This run uses the IHP SG13G2 PDK with a modified .lib file. The gates' delay, capacitance and power values were changed, so the results differ from those of the original IHP SG13G2. The other PDK files (.lef, .gds, wire RC) are unchanged.

File: config.mk
export PLATFORM = ihp-sg13g2
export DESIGN_NAME = writeback
export DESIGN_NICKNAME = d
export VERILOG_FILES = /design/src/rtl/writeback.sv
export SDC_FILE = /design/constraint.sdc
export NUM_CORES = 1
export LEC_CHECK = 0
export ABC_CLOCK_PERIOD_IN_PS = 3260
export BUFFER_PORTS_ARGS = -buffer_cell sg13g2_buf_2
export CAP_MARGIN = 20
export CELL_PAD_IN_SITES_DETAIL_PLACEMENT = 1
export CELL_PAD_IN_SITES_GLOBAL_PLACEMENT = 2
export CORE_ASPECT_RATIO = 1.5
export CORE_MARGIN = 20
export CORE_UTILIZATION = 29
export CTS_BUF_LIST = sg13g2_buf_4
export DETAILED_ROUTE_END_ITERATION = 12
export LIB_FILES = /design/modified/sg13g2_stdcell_typ_1p20V_25C.lib
export PLACE_DENSITY = 0.86
export SLEW_MARGIN = 25
export SYNTH_ARGS = -nofsm -noshare
export SYNTH_HDL_FRONTEND = slang
export SYNTH_SLANG_ARGS = --single-unit
File: constraint.sdc
create_clock -name clk -period 3.26 [get_ports clk]
set_input_delay 0.163 -clock clk [delete_from_list [all_inputs] [get_ports clk]]
set_output_delay 0.163 -clock clk [all_outputs]
set_load 0.01 [all_outputs]
File: src/rtl/writeback.sv
// Writeback stage: accepts one retired instruction per handshake, selects and
// extends the register-file write data, and keeps a sticky illegal-instruction
// flag plus a retired-instruction counter.
module writeback #(
    parameter int XLEN  = 32,
    parameter int CNT_W = 64
) (
    input  logic             clk,
    input  logic             rst,
    input  logic [31:0]      IR,
    input  logic [XLEN-1:0]  RD,
    input  logic [XLEN-1:0]  A,
    input  logic [XLEN-1:0]  PC,
    input  logic             v_in,
    input  logic             stall,
    output logic             r_out,
    output logic             WE,
    output logic [4:0]       WA,
    output logic [XLEN-1:0]  WD,
    output logic             err,
    output logic [CNT_W-1:0] instret
);

    typedef enum logic [6:0] {
        OPC_LOAD   = 7'b0000011,
        OPC_OP     = 7'b0110011,
        OPC_OP_IMM = 7'b0010011,
        OPC_LUI    = 7'b0110111,
        OPC_AUIPC  = 7'b0010111,
        OPC_JAL    = 7'b1101111,
        OPC_JALR   = 7'b1100111,
        OPC_STORE  = 7'b0100011,
        OPC_BRANCH = 7'b1100011,
        OPC_SYSTEM = 7'b1110011
    } opcode_e;

    logic [6:0]      w_opcode;
    logic [2:0]      w_funct3;
    logic [4:0]      w_rd;
    logic            w_accept;
    logic            w_writes;
    logic            w_illegal;
    logic [XLEN-1:0] w_wd;

    assign w_opcode = IR[6:0];
    assign w_funct3 = IR[14:12];
    assign w_rd     = IR[11:7];

    // A registered ready means a stall cycle blocks acceptance for one extra
    // cycle after it, keeping the ready path out of the combinational loop.
    assign w_accept = v_in & r_out & ~stall;

    // Decode the accepted instruction into write intent, data and legality.
    always_comb begin
        // NOTE: every output of this block gets a default first so no path
        // through the case statements can infer a latch.
        w_writes  = 1'b0;
        w_illegal = 1'b0;
        w_wd      = '0;
        unique case (w_opcode)
            OPC_LOAD: begin
                w_writes = 1'b1;
                unique case (w_funct3)
                    3'b000:  w_wd = {{(XLEN-8){RD[7]}}, RD[7:0]};
                    3'b001:  w_wd = {{(XLEN-16){RD[15]}}, RD[15:0]};
                    3'b010:  w_wd = RD;
                    3'b100:  w_wd = {{(XLEN-8){1'b0}}, RD[7:0]};
                    3'b101:  w_wd = {{(XLEN-16){1'b0}}, RD[15:0]};
                    default: begin
                        w_writes  = 1'b0;
                        w_illegal = 1'b1;
                    end
                endcase
            end
            OPC_OP, OPC_OP_IMM, OPC_LUI, OPC_AUIPC: begin
                w_writes = 1'b1;
                w_wd     = A;
            end
            OPC_JAL, OPC_JALR: begin
                w_writes = 1'b1;
                w_wd     = PC + XLEN'(4);
            end
            OPC_STORE, OPC_BRANCH, OPC_SYSTEM: begin
                w_writes = 1'b0;
            end
            default: begin
                w_illegal = 1'b1;
            end
        endcase
    end

    // Handshake, register-file write port, sticky error and retire counter.
    always_ff @(posedge clk or posedge rst) begin
        if (rst) begin
            r_out   <= 1'b1;
            WE      <= 1'b0;
            WA      <= '0;
            WD      <= '0;
            err     <= 1'b0;
            instret <= '0;
        end else begin
            // NOTE: non-blocking assignments so every register samples the
            // pre-edge values regardless of statement order.
            r_out <= ~stall;
            WE    <= 1'b0;
            if (w_accept) begin
                WE      <= w_writes & (w_rd != 5'd0);
                WA      <= w_rd;
                WD      <= w_wd;
                instret <= instret + CNT_W'(1);
                if (w_illegal) begin
                    err <= 1'b1;
                end
            end
        end
    end

endmodule

File: ihp-sg13g2_excerpts/config.mk
# From ihp-sg13g2/config.mk (excerpt)
# A value set with ?= is a default, which the design's own settings replace.
export DONT_USE_CELLS += \
sg13g2_lgcp_1 \
sg13g2_sighold \
sg13g2_slgcp_1 \
sg13g2_dfrbp_2
export MIN_ROUTING_LAYER    ?= Metal2
export MAX_ROUTING_LAYER    ?= Metal5
File: ihp-sg13g2_excerpts/tech.lef
# From ihp-sg13g2/lef/sg13g2_tech.lef (excerpt)
LAYER Metal2
  TYPE ROUTING ;
  DIRECTION VERTICAL ;
  PITCH 0.48 ;
  WIDTH 0.20 ;
END Metal2
LAYER Metal3
  TYPE ROUTING ;
  DIRECTION HORIZONTAL ;
  PITCH 0.42 ;
  WIDTH 0.20 ;
END Metal3
LAYER Metal4
  TYPE ROUTING ;
  DIRECTION VERTICAL ;
  PITCH 0.48 ;
  WIDTH 0.20 ;
END Metal4
LAYER Metal5
  TYPE ROUTING ;
  DIRECTION HORIZONTAL ;
  PITCH 0.42 ;
  WIDTH 0.20 ;
END Metal5
# From ihp-sg13g2/lef/sg13g2_stdcell.lef (excerpt)
SITE CoreSite
  CLASS CORE ;
  SIZE 0.48 BY 3.78 ;
END CoreSite
File: ihp-sg13g2_excerpts/setRC.tcl
# From ihp-sg13g2/setRC.tcl (excerpt)
# kohm/um and pF/um, for estimates until the routed wires are extracted.
set_layer_rc -layer Metal2 -resistance 2.53519E-03 -capacitance 1.69121E-04
set_layer_rc -layer Metal3 -resistance 1.54329E-03 -capacitance 1.82832E-04
set_layer_rc -layer Metal4 -resistance 6.31424E-04 -capacitance 1.66454E-04
set_layer_rc -layer Metal5 -resistance 6.84051E-04 -capacitance 8.57431E-05
set_wire_rc -signal -resistance 2.07259E-03 -capacitance 1.73072E-04
set_wire_rc -clock -resistance 2.48603E-03 -capacitance 1.44812E-04
File: ihp-sg13g2_excerpts/modified/cells.lib
/* Modified .lib (not the original IHP SG13G2 values) */
/* An excerpt, not the whole library; the values are the modified ones that the flow read. It holds,
   for a selection of cell families, the type with the most instances after synthesis of the first
   run. It also covers part of the worst setup path after synthesis of the first run. Some of that
   path's arcs have their delay table, with only the index points near the path's slews and loads.
   Of an arc's conditions, only those that set its delay on the path are kept. The other tables are
   samples, cut to their first index points. Other cells, attributes and tables are omitted. */
/* /design/modified/sg13g2_stdcell_typ_1p20V_25C.lib (modified) */
library (sg13g2_stdcell_typ_1p20V_25C) {
  delay_model : table_lookup;
  capacitive_load_unit (1,pf);
  leakage_power_unit : "1pW";
  time_unit : "1ns";
  voltage_unit : "1V";
  nom_voltage : 1.2;
  power_lut_template (POWER_7x7ds1) {
    variable_1 : input_transition_time;
    variable_2 : total_output_net_capacitance;
  }
  lu_table_template (TIMING_DELAY_7x7ds1) {
    variable_1 : input_net_transition;
    variable_2 : total_output_net_capacitance;
  }
  power_lut_template (passive_POWER_7x1ds1) {
    variable_1 : input_transition_time;
  }
  cell (sg13g2_a21oi_1) {
    area : 9.072;
    cell_leakage_power : 149.965;
    pin (Y) {
      direction : "output";
      function : "!((A1*A2)+B1)";
      timing () {
        related_pin : "A1";
        timing_sense : negative_unate;
        timing_type : combinational;
        cell_rise (TIMING_DELAY_7x7ds1) {
          index_1 ("0.0186, 0.0966, 0.174");
          index_2 ("0.001, 0.0234, 0.039");
          values ( \
            "0.0581686, 0.221592, 0.333233", \
            "0.0900833, 0.261841, 0.374008", \
            "0.107553, 0.29568, 0.409274" \
          );
        }
      }
    }
    pin (A1) {
      direction : "input";
      capacitance : 0.00322489;
    }
    pin (A2) {
      direction : "input";
      capacitance : 0.00326295;
    }
    pin (B1) {
      direction : "input";
      capacitance : 0.00307977;
    }
  }
  cell (sg13g2_and2_1) {
    area : 9.072;
    cell_leakage_power : 140.362;
    pin (X) {
      direction : "output";
      function : "(A*B)";
      timing () {
        related_pin : "A";
        timing_sense : positive_unate;
        timing_type : combinational;
        cell_rise (TIMING_DELAY_7x7ds1) {
          index_1 ("0.0186, 0.0966, 0.174");
          index_2 ("0.001, 0.0234");
          values ( \
            "0.0649715, 0.13238", \
            "0.0965175, 0.16488", \
            "0.117219, 0.186391" \
          );
        }
      }
    }
    pin (A) {
      direction : "input";
      capacitance : 0.00216118;
    }
    pin (B) {
      direction : "input";
      capacitance : 0.0021557;
    }
  }
  cell (sg13g2_buf_1) {
    area : 7.2576;
    cell_leakage_power : 95.9758;
    pin (X) {
      direction : "output";
      function : "A";
    }
    pin (A) {
      direction : "input";
      capacitance : 0.00251236;
    }
  }
  cell (sg13g2_buf_2) {
    area : 9.072;
    pin (X) {
      direction : "output";
      function : "A";
      timing () {
        related_pin : "A";
        timing_sense : positive_unate;
        timing_type : combinational;
        cell_rise (TIMING_DELAY_7x7ds1) {
          index_1 ("0.0966, 0.174");
          index_2 ("0.001, 0.0468, 0.078");
          values ( \
            "0.0878979, 0.15484, 0.195934", \
            "0.110669, 0.179003, 0.22016" \
          );
        }
      }
    }
    pin (A) {
      direction : "input";
      capacitance : 0.00290738;
    }
  }
  cell (sg13g2_dfrbpq_1) {
    area : 48.9888;
    cell_leakage_power : 633.04;
    pin (Q) {
      direction : "output";
      function : "IQ";
      timing () {
        related_pin : "CLK";
        timing_sense : non_unate;
        timing_type : rising_edge;
        cell_rise (TIMING_DELAY_7x7ds1) {
          index_1 ("0.0186, 0.0966, 0.174");
          index_2 ("0.001, 0.0234");
          values ( \
            "0.179759, 0.254789", \
            "0.222965, 0.298657", \
            "0.252485, 0.328037" \
          );
        }
      }
    }
    pin (CLK) {
      direction : "input";
      capacitance : 0.00318513;
      internal_power () {
        rise_power (passive_POWER_7x1ds1) {
          index_1 ("0.0186, 0.0966");
          values ( \
            "0.0100526, 0.00970106" \
          );
        }
      }
    }
    pin (D) {
      direction : "input";
      capacitance : 0.00163256;
    }
    pin (RESET_B) {
      direction : "input";
      capacitance : 0.00584966;
    }
    ff (IQ,IQN) {
      clear : "RESET_B'";
      clocked_on : "CLK";
      next_state : "D";
    }
  }
  cell (sg13g2_inv_1) {
    area : 5.4432;
    cell_leakage_power : 54.8128;
    pin (Y) {
      direction : "output";
      function : "!(A)";
      timing () {
        related_pin : "A";
        timing_sense : negative_unate;
        timing_type : combinational;
        cell_rise (TIMING_DELAY_7x7ds1) {
          index_1 ("0.0186, 0.0966, 0.174");
          index_2 ("0.001, 0.0234, 0.039");
          values ( \
            "0.0294075, 0.121403, 0.183236", \
            "0.0569618, 0.182152, 0.246449", \
            "0.0707268, 0.230273, 0.302069" \
          );
        }
      }
    }
    pin (A) {
      direction : "input";
      capacitance : 0.0028101;
    }
  }
  cell (sg13g2_mux2_1) {
    area : 18.144;
    cell_leakage_power : 241.412;
    pin (X) {
      direction : "output";
      function : "(!S*A0)+(S*A1)";
      timing () {
        related_pin : "A0";
        timing_sense : positive_unate;
        timing_type : combinational;
        cell_rise (TIMING_DELAY_7x7ds1) {
          index_1 ("0.0186, 0.0966");
          index_2 ("0.001, 0.0234");
          values ( \
            "0.0940926, 0.1782", \
            "0.136389, 0.220893" \
          );
        }
      }
    }
    pin (A0) {
      direction : "input";
      capacitance : 0.00275274;
    }
    pin (A1) {
      direction : "input";
      capacitance : 0.00285576;
    }
    pin (S) {
      direction : "input";
      capacitance : 0.00499981;
    }
  }
  cell (sg13g2_nand2_1) {
    area : 7.2576;
    cell_leakage_power : 60.1217;
    pin (Y) {
      direction : "output";
      function : "!(A*B)";
      internal_power () {
        related_pin : "B";
        rise_power (POWER_7x7ds1) {
          index_1 ("0.0186, 0.0966");
          index_2 ("0.001, 0.0234, 0.039");
          values ( \
            "0.00163043, 0.00175375, 0.00173312", \
            "0.00150292, 0.00163996, 0.00164431" \
          );
        }
      }
    }
    pin (A) {
      direction : "input";
      capacitance : 0.00239532;
    }
    pin (B) {
      direction : "input";
      capacitance : 0.00247184;
    }
  }
  cell (sg13g2_nand4_1) {
    area : 10.8864;
    pin (Y) {
      direction : "output";
      function : "!(A*B*C*D)";
      timing () {
        related_pin : "C";
        timing_sense : negative_unate;
        timing_type : combinational;
        cell_fall (TIMING_DELAY_7x7ds1) {
          index_1 ("0.0186, 0.0966, 0.174, 0.3294");
          index_2 ("0.001, 0.0234");
          values ( \
            "0.0926519, 0.300823", \
            "0.122663, 0.335909", \
            "0.143633, 0.366409", \
            "0.174607, 0.421189" \
          );
        }
      }
    }
    pin (A) {
      direction : "input";
      capacitance : 0.00238295;
    }
    pin (B) {
      direction : "input";
      capacitance : 0.00249858;
    }
    pin (C) {
      direction : "input";
      capacitance : 0.00251413;
    }
    pin (D) {
      direction : "input";
      capacitance : 0.00248945;
    }
  }
  cell (sg13g2_nor2_1) {
    area : 7.2576;
    cell_leakage_power : 52.2418;
    pin (Y) {
      direction : "output";
      function : "!(A+B)";
    }
    pin (A) {
      direction : "input";
      capacitance : 0.00331434;
    }
    pin (B) {
      direction : "input";
      capacitance : 0.00318178;
    }
  }
  cell (sg13g2_nor4_2) {
    area : 21.7728;
    pin (Y) {
      direction : "output";
      function : "!(A+B+C+D)";
      timing () {
        related_pin : "B";
        timing_sense : negative_unate;
        timing_type : combinational;
        cell_rise (TIMING_DELAY_7x7ds1) {
          index_1 ("0.0186, 0.0966");
          index_2 ("0.001, 0.0468");
          values ( \
            "0.10321, 0.369773", \
            "0.127819, 0.395671" \
          );
        }
      }
    }
    pin (A) {
      direction : "input";
      capacitance : 0.00627718;
    }
    pin (B) {
      direction : "input";
      capacitance : 0.0062317;
    }
    pin (C) {
      direction : "input";
      capacitance : 0.00618255;
    }
    pin (D) {
      direction : "input";
      capacitance : 0.00603203;
    }
  }
  cell (sg13g2_o21ai_1) {
    area : 9.072;
    cell_leakage_power : 82.316;
    pin (Y) {
      direction : "output";
      function : "!((A1+A2)*B1)";
      timing () {
        related_pin : "A1";
        timing_sense : negative_unate;
        timing_type : combinational;
        cell_rise (TIMING_DELAY_7x7ds1) {
          index_1 ("0.0186, 0.0966");
          index_2 ("0.001, 0.0234, 0.039");
          values ( \
            "0.0701836, 0.234808, 0.347533", \
            "0.100116, 0.268834, 0.381856" \
          );
        }
      }
    }
    pin (A1) {
      direction : "input";
      capacitance : 0.00340527;
    }
    pin (A2) {
      direction : "input";
      capacitance : 0.00337401;
    }
    pin (B1) {
      direction : "input";
      capacitance : 0.00324173;
    }
  }
  cell (sg13g2_or2_1) {
    area : 9.072;
    cell_leakage_power : 118.342;
    pin (X) {
      direction : "output";
      function : "(A+B)";
    }
    pin (A) {
      direction : "input";
      capacitance : 0.00306125;
    }
    pin (B) {
      direction : "input";
      capacitance : 0.00284843;
    }
  }
  cell (sg13g2_or4_1) {
    area : 14.5152;
    pin (X) {
      direction : "output";
      function : "(A+B+C+D)";
      timing () {
        related_pin : "C";
        timing_sense : positive_unate;
        timing_type : combinational;
        cell_fall (TIMING_DELAY_7x7ds1) {
          index_1 ("0.0966, 0.174");
          index_2 ("0.001, 0.0234, 0.039");
          values ( \
            "0.245587, 0.357303, 0.410583", \
            "0.272936, 0.385745, 0.43909" \
          );
        }
      }
    }
    pin (A) {
      direction : "input";
      capacitance : 0.00320893;
    }
    pin (B) {
      direction : "input";
      capacitance : 0.00309647;
    }
    pin (C) {
      direction : "input";
      capacitance : 0.00305584;
    }
    pin (D) {
      direction : "input";
      capacitance : 0.00295404;
    }
  }
  cell (sg13g2_xnor2_1) {
    area : 14.5152;
    cell_leakage_power : 126.599;
    pin (Y) {
      direction : "output";
      function : "!(A^B)";
      timing () {
        related_pin : "B";
        timing_sense : positive_unate;
        timing_type : combinational;
        when : "A";
        cell_fall (TIMING_DELAY_7x7ds1) {
          index_1 ("0.0966, 0.174");
          index_2 ("0.001, 0.0234");
          values ( \
            "0.101879, 0.193669", \
            "0.122253, 0.215177" \
          );
        }
      }
      internal_power () {
        related_pin : "B";
        rise_power (POWER_7x7ds1) {
          index_1 ("0.0186, 0.0966");
          index_2 ("0.001, 0.0234");
          values ( \
            "0.00612509, 0.00609963", \
            "0.00586545, 0.00598684" \
          );
        }
      }
    }
    pin (A) {
      direction : "input";
      capacitance : 0.0047223;
    }
    pin (B) {
      direction : "input";
      capacitance : 0.00427418;
    }
  }
}
(results with the modified .lib)
## After elaboration in Yosys (flattened, before gate mapping)

Cells that the tools add are included.

| cells by class | value |
|---|---|
| add/subtract/negate cells | 2 |
| muxes and demuxes | 7 |
| $mul | 0 |
| shifts and indexed selects | 0 |
| divide/modulo/power cells | 0 |
| $lt $le $gt $ge | 0 |
| bitwise operators | 4 |
| equal/unequal tests | 14 |
| reductions and logical operators | 8 |

Operator list:

| kind | count |
|---|---|
| $pmux W32 S5 | 1 |
| $pmux W32 S3 | 1 |
| $add A64 B1 Y64 const B | 1 |
| $add A32 B3 Y32 const B | 1 |
| $eq A7 B7 Y1 const B | 4 |
| $eq A7 B6 Y1 const B | 3 |
| $eq A7 B5 Y1 const B | 2 |
| $reduce_or A9 Y1 | 1 |
| $eq A7 B2 Y1 const B | 1 |
| $eq A3 B3 Y1 const B | 2 |
| $reduce_or A6 Y1 | 1 |
| $reduce_bool A5 Y1 | 1 |
| $reduce_or A5 Y1 | 1 |
| $pmux W1 S2 | 2 |
| $reduce_or A4 Y1 | 1 |
| $and A1 B1 Y1 | 3 |
| $eq A3 B1 Y1 const B | 1 |
| $eq A3 B2 Y1 const B | 1 |
| $logic_not A3 Y1 | 1 |
| $mux W1 | 3 |
| $reduce_and A2 Y1 | 1 |
| $reduce_or A2 Y1 | 1 |
| $not A1 Y1 | 1 |

| storage, ports and cells | value |
|---|---|
| memory bits (writable) | 0 |
| memories kept | 0 |
| word-level logic and storage cells | 41 |
| output and inout bits | 104 |
| register bits | 104 |
| bits in latches | 0 |
| memory bits (read-only) | 0 |

## Longest topological paths before layout

Gate-level depths: netlist of the first run.

| logic depth | value |
|---|---|
| word-level depth | 6 |
| mapped depth | 8 |

## Worst setup path before layout of the first run

No wires, ideal clock.

| path | value |
|---|---|
| kind | register to register |
| start | register instret[18] |
| end | register instret[58] |
| slack | 1.834 ns |
| stages on the path, launching flop included | 7 |
| data required time | 3.118 ns |
| period minus slack after synthesis | 1.426 ns |
| setup time | 0.142 ns |
| arrival | 1.284 ns |
| buffers on the path | 1 |
| path through | dfrbpq_1 > nand4_1 > or4_1 > nor4_2 > buf_2 > nand4_1 > xnor2_1 |

| on the way | value |
|---|---|
| word-level cells in the longest chain between the ends | 1 |

Ends and longest elaborated chain:

| item | RTL line | source |
|---|---|---|
| start: declaration | 21 | `output logic [CNT_W-1:0] instret` |
| start signal: assignment | 110 | `instret <= instret + CNT_W'(1);` |
| $add A64 B1 Y64 | 110 |  |

No other way between the ends.
A chain may end at the register's enable or synchronous reset.

## Worst setup path in the final report of the first run

| path | value |
|---|---|
| start | register instret[21] |
| end | register instret[51] |

Same word-level chain as after synthesis.

## Cells and area after synthesis of the first run, for the excerpt's cell types

Cells by type:

| cell type | count | area (um^2) |
|---|---|---|
| dfrbpq_1 | 104 | 5094.8 |
| xnor2_1 | 68 | 987.0 |
| nand2_1 | 47 | 341.1 |
| buf_1 | 44 | 319.3 |
| inv_1 | 41 | 223.2 |
| nand4_1 | 34 | 370.1 |
| o21ai_1 | 34 | 308.4 |
| a21oi_1 | 29 | 263.1 |
| and2_1 | 22 | 199.6 |
| nor2_1 | 20 | 145.2 |
| mux2_1 | 8 | 145.2 |
| buf_2 | 6 | 54.4 |
| or2_1 | 6 | 54.4 |
| nor4_2 | 2 | 43.5 |
| or4_1 | 2 | 29.0 |
| other types (15) | 183 | 2118.3 |
| all cells | 650 | 10696.8 |

## Cell delays on the worst setup path before layout of the first run

No wires, ideal clock.

| launch | value |
|---|---|
| kind | register to register |
| launch clock arrival | 0.0000 ns |

Arc by arc:

| cell type | pins | edge in and out | input slew (ns) | fanout | load capacitance (pF) | cell delay (ns) |
|---|---|---|---|---|---|---|
| dfrbpq_1 | CLK->Q | rise->rise | 0.0000 | 5 | 0.0222 | 0.2403 |
| nand4_1 | C->Y | rise->fall | 0.1132 | 2 | 0.0058 | 0.1731 |
| or4_1 | C->X | fall->fall | 0.1316 | 3 | 0.0127 | 0.3163 |
| nor4_2 | B->Y | fall->rise | 0.0940 | 3 | 0.0082 | 0.1689 |
| buf_2 | A->X | rise->rise | 0.1370 | 10 | 0.0259 | 0.1365 |
| nand4_1 | C->Y | rise->fall | 0.0625 | 1 | 0.0043 | 0.1402 |
| xnor2_1 | B->Y | fall->fall | 0.1119 | 1 | 0.0016 | 0.1085 |

| at the end point | value |
|---|---|
| arrival | 1.2839 ns |
| data required time | 3.1178 ns |
| slack | 1.8339 ns |

(results with the modified .lib)
==> flow_summary.toml, run 1 <==
[floorplanning]
taps = 0
die_h_um = 275
die_x_um = 197
coreArea_um2 = 36100
die_area_um2 = 54200
fp-row-count = 61
initial_core_util = 0.296
io_pins = 236

[worst_setup_path]
r2r-end = "instret[51]"
r2r_slack_ns = 1.35
crit_buf_inv = 1
crit_top_cell = "nand4_1"
slowest_delay_ns = 0.41
worst_path_max_delay_cell = "nand4_1"
cp_top_family = "simple AND/OR/NAND/NOR gates"
path_class = "reg -> reg"
cp.required_ns = 3.41
timing.rr.start = "instret[21]"
path_cells = "and4_1, nand4_1, nor3_1, buf_1, nand4_1, xnor2_1"
start_kind = "flop"
critPathCaptureType = "flop"
rr_worst_depth = 6
arrival_ns = 2.06
worst-path-max-fanout = 6

[pwr]
p_int_mw = 2.04
pwr-share-clk = 0.216
leakagePower_nw = 1660
switching_share = 0.205
combinationalPowerShare = 0.120
ir_drop_v = 0.00317
power.switching_uw = 525
p_seq_frac = 0.665
p_per_area_nw_per_um2 = 197

[timing]
final_max_slew_viol_count = 0
period_needed_ns = 1.91
setup_violations = 0
fin_tns_setup_ns = 0
finClkSkew_ns = 0.0115
tightestPinTransition_ns = 0.534
fanout_violations = 1
hold_viol_final = 0
relSlewSlack = 0.787
fmax_mhz = 524
timing.final.crit_share = 0.586
rsz0062_at_grt = "no"

[cts]
cts_htree_levels = 4
clkTransAtPathRegs_ns = 0.06
cts_buffer_depth = 2
cts_tree = "done"
clock_sinks = 104
cts_resized = 0
cts_buffers = 17
clockRootBuffer = "buf_4"
postCtsSetupRepairBufs = 0
clock_latency_ns = 0.29

[synthesis]
synth_cell_types = 30
synthTopCellsByCount = "dfrbpq_1 (104), xnor2_1 (68), nand2_1 (47)"
synth_top_area_frac = 0.476
ys_seq_area_frac = 0.476
avgSynthCellArea_um2 = 16.5
yosys.area.top_type = "dfrbpq_1"
synthTopCellsByArea = "dfrbpq_1 (48%), xnor2_1 (9.2%), nand4_1 (3.5%)"
synthFlopType = "dfrbpq_1"
yosysMostFrequentCell = "dfrbpq_1"
synth_seq_cells = 104
yosys_warnings = 1
synth_area_um2 = 10700
synth_nets = 782
synth_cells = 650

[worst_hold_path]
hold_depth = 3
min_from = "IR[9]"
hold_class = "in -> reg"
min_to = "WE"

[grt]
grt_pass1_vias = 5921
antenna_found_initial = 0
use_metal4 = 0
gr-usage-metal3 = 0.126
grt_start_max_net_pins = 17
grt-busiest-layer = "Metal2"
grt_pass1_wl_um = 46900
track_usage = 0.0781
metal2_usage = 0.194
grt_overflow = 0

[status]
status = "finished, violations left"
violations = "max-fanout violations"

[placement]
io_buffers = 218
globalplace.congestion = 0.612
post-dp-hpwl_um = 26700
dp.cells = 872

[layout]
antenna_cells = 0
finalNetCount = 1024
layout-drive-gt1-share = 0.268
layout.cells.non_filler = 898
area_delta_synth_final_pct = 21.5

[drt]
drt_iter0_markers = 280
ant_nets = 0
drtPass1Iterations = 4
avgViaCountPerCell = 6.26
drc_errors = 0
finalWirelength_um = 31800
num_vias = 5617
post_drt_wl_per_cell_um = 35.4

[job]
cap_violations = 0
[worst register-to-register path, stage by stage (launching register included)]
cell and delay (ns):
dfrbpq_1 0.27, and4_1 0.21, nand4_1 0.41, nor3_1 0.38, buf_1 0.20, nand4_1 0.17, xnor2_1 0.12
[worst max path at each step]
stage | end | start | depth (start not counted) | slack (ns)
after floorplan | WA[0] | rst | 1 | 1.33
after global placement | instret[51] | instret[22] | 6 | 1.42
after detailed placement | instret[51] | instret[21] | 6 | 1.38
after CTS | instret[51] | instret[21] | 6 | 1.35
after global routing | instret[51] | instret[21] | 6 | 1.17
final | instret[51] | instret[21] | 6 | 1.35
[metal layers]
| layer | wire (um) | vias up |
|---|---|---|
| Metal1 | - | 2886 |
| Metal5 | 0 | - |
| Metal2 | 16300 | 2641 |
| Metal4 | 727 | 0 |
| Metal3 | 14800 | 90 |
[through the flow]
stage	hold WS [ns]	power, mW	setup slack [ns]	instance area, um2	util
floorplan	0.200	1.85	1.33	10700	-
global placement	0.271	2.03	1.42	12700	0.352
detailed placement	0.272	2.04	1.38	12700	0.352
CTS	0.0395	2.60	1.35	13000	0.360
global route	0.0349	2.67	1.17	13000	0.360
finish	0.0640	2.56	1.35	13000	0.360
[timing repair]
item / CTS / global route
hold buffers: 1 / 0
setup endpoints to repair: 0 / 0
endpoints found under the hold margin: 1 / 0
[area by class of cell]
type	count	area [um2]
timing repair buffer	273	2390
clock inverter	8	43.5
clock buffer	17	247
sequential	104	5090
inverter	41	225
fill	2619	23100
multi-input combinational	455	5010
[flip-flops by register name (all words and copies together), names as in the netlist]
register,flops
WD,32
WA,5
err,1
r_out,1
instret,64
WE,1
[cells by family (layout without fill, tap and decap cells)]
kind of cell    count (synthesis)  after routing  synth area share
compound gates                131            131             0.134
xor+xnor                       79             79             0.107
simple gates                  237            237             0.213
flops                         104            104             0.476
buf+inv                        91            339            0.0558
mux                             8              8            0.0136
[power by group through the flow]
stage / logic (mW) / clock network (mW) / registers, mW
after floorplan: 0.109 / 0 / 1.74
after global placement: 0.304 / 0 / 1.72
after detailed placement: 0.311 / 0 / 1.73
after CTS: 0.311 / 0.582 / 1.70
after global routing: 0.337 / 0.629 / 1.71
final: 0.307 / 0.552 / 1.70
[placed cells by master, fill, tap and decap left out, types with 16 or more instances in the layout]
cell        n
xnor2_1    68
nor4_1     16
o21ai_1    34
buf_2     218
and2_1     22
a221oi_1   24
buf_4      17
nand3_1    40
a22oi_1    25
buf_1      54
a21oi_1    29
a21o_1     19
nand2_1    47
inv_1      48
nand4_1    34
nor2_1     20
dfrbpq_1  104
(Power assumes the default switching activity.)
==> inputs of run 2 (changes only) <==
- ABC_CLOCK_PERIOD_IN_PS: 3260 -> 1800
- CORE_UTILIZATION: 29 -> 33
- PLACE_DENSITY: 0.86 -> 0.92
- clock period: 3.26 -> 1.8 ns (I/O delays scaled with it)
(results with the modified .lib)
==> run 2 against run 1 <==
The run still ends with max-fanout violations unresolved. First-iteration DRC count rose by 8.2%. Power rose by 82%. Critical path depth increased by 2. Global-route usage is 0.60 points higher. Combinational power grew 85%. Sequential cell count stayed put. Critical endpoint is now instret[24]. Highest routed layer is now Metal5.
==> flow_summary.toml, run 2 (same netlist as run 1, synthesis figures left out) <==
[status]
status = "finished, violations left"
violations = "max-fanout violations"

[worst_setup_path]
arrival_ns = 1.83
worst-path-max-fanout = 8
path_cells = "dlygate4sd3_1, buf_2, or2_1, or4_1, nor4_2, buf_8, nand4_1, xnor2_1"
crit_buf_inv = 3
path_class = "in -> reg"
r2r-end = "instret[24]"
cp_top_family = "simple AND/OR/NAND/NOR gates"
r2r_slack_ns = 0.12
critPathCaptureType = "flop"
timing.rr.start = "r_out"
worst_path_max_delay_cell = "or4_1"
rr_worst_depth = 6
cp.required_ns = 1.95
slowest_delay_ns = 0.37
start_kind = "input port"

[layout]
nFillCells = 2260
seq_area_um2 = 5090
multiInputGateArea_um2 = 5010
mostFrequentLayoutCells = "buf_2 (222), dfrbpq_1 (104), xnor2_1 (68), buf_1 (67), inv_1 (48)"
layout.cells.non_filler = 921
reg_top3 = "instret x64, WD x32, WA x5"
largest_reg_flops = 64
area_delta_synth_final_pct = 23.7
layout-drive-gt1-share = 0.271
layout_commonest_cell = "buf_2"
finalNetCount = 1047
antenna_cells = 0
top_register = "instret"

[worst_hold_path]
hold_depth = 2
min_to = "WA[3]"
hold_class = "in -> reg"
min_from = "IR[10]"

[cts]
cts_buffers = 17
clockRootBuffer = "buf_4"
cts_htree_levels = 4
cts_resized = 0
cts_buffer_depth = 2
clkTransAtPathRegs_ns = 0.06
cts_tree = "done"
clock_latency_ns = 0.29
clock_sinks = 104

[timing]
tightestPinTransition_ns = 0.359
setup_violations = 0
rsz0062_at_grt = "no"
whs_ns = 0.0432
period_needed_ns = 1.68
relSlewSlack = 0.857
fmax_mhz = 595
fin_tns_setup_ns = 0
fanout_violations = 1
finClkSkew_ns = 0.0153
final_max_slew_viol_count = 0
hold_viol_final = 0
timing.final.crit_share = 0.934

[drt]
wl_metal2_um = 16500
avgViaCountPerCell = 6.07
num_vias = 5593
drc_errors = 0
post_drt_wl_per_cell_um = 33.6
drtPass1Iterations = 5
routed-wl-metal4_um = 480
ant_nets = 0
wl_metal3_um = 14000
finalWirelength_um = 31000
drt_iter0_markers = 303

[floorplanning]
taps = 0
initial_core_util = 0.339
die_area_um2 = 48700
die_h_um = 261
fp-row-count = 57
coreArea_um2 = 31500
io_pins = 236
die_x_um = 187

[placement]
post-dp-hpwl_um = 26100
io_buffers = 218
dp.cells = 893
globalplace.congestion = 0.621

[pwr]
ir_drop_v = 0.00393
p_per_area_nw_per_um2 = 352
leakagePower_nw = 1310

[grt]
grt_pass1_vias = 5906
grt_start_max_net_pins = 17
track_usage = 0.0841
antenna_found_initial = 0
grt_overflow = 0
grt_pass1_wl_um = 45300

[job]
cap_violations = 0
-- run 2: cell count changes in the layout (fill, tap and decap cells not counted), sizes merged --
cell	previous run	this run
buf	289	311
dlygate4sd3	1	2
-- run 2: timing repair --
action / CTS / global route
hold buffers: 2 / 0
setup endpoints to repair: 0 / 2
hold endpoints to repair: 2 / 0
setup buffers: 0 / 1
-- run 2: how the worst max path moves through the flow --
stage / from / end / slack (ns) / depth (start not counted)
2_1_floorplan: instret[18] / instret[58] / 0.37 / 6
3_3_place_gp: r_out / instret[42] / 0.15 / 7
3_5_place_dp: instret[1] / instret[24] / 0.11 / 6
4_1_cts: r_out / instret[24] / 0.09 / 6
5_1_grt: instret[1] / instret[43] / 0.004 / 7
6_report: stall / instret[24] / 0.12 / 8
-- run 2: cell type report --
type	instances	share of cell area
Sequential cell	104	0.385
Multi-Input combinational cell	455	0.378
Timing Repair Buffer	296	0.198
Clock buffer	17	0.0186
Inverter	41	0.0173
Clock inverter	8	0.00329
-- run 2: metrics by stage --
stage                     worst slack, ns  utilization  power [mW]  instance area [um2]
after floorplan                     0.374            -        3.34                10700
after global placement              0.152        0.409        3.68                12900
after detailed placement            0.109        0.409        3.69                12900
after CTS                          0.0942        0.419        4.70                13200
after global routing              0.00359        0.420        4.84                13200
final                               0.118        0.420        4.65                13200
-- run 2: power by group --
group	total [mW]	switching [mW]	internal [mW]
sequential	3.08	0.0728	3.00
clock	1.01	0.590	0.418
combinational	0.569	0.294	0.275
-- run 2: layer usage --
layer   vias up  track usage  part of all wire
Metal3       84        0.132              0.45
Metal2     2580        0.210              0.53
Metal4        2     0.000536             0.015
Metal1     2927            -                 -
Metal5        -            0          0.000065
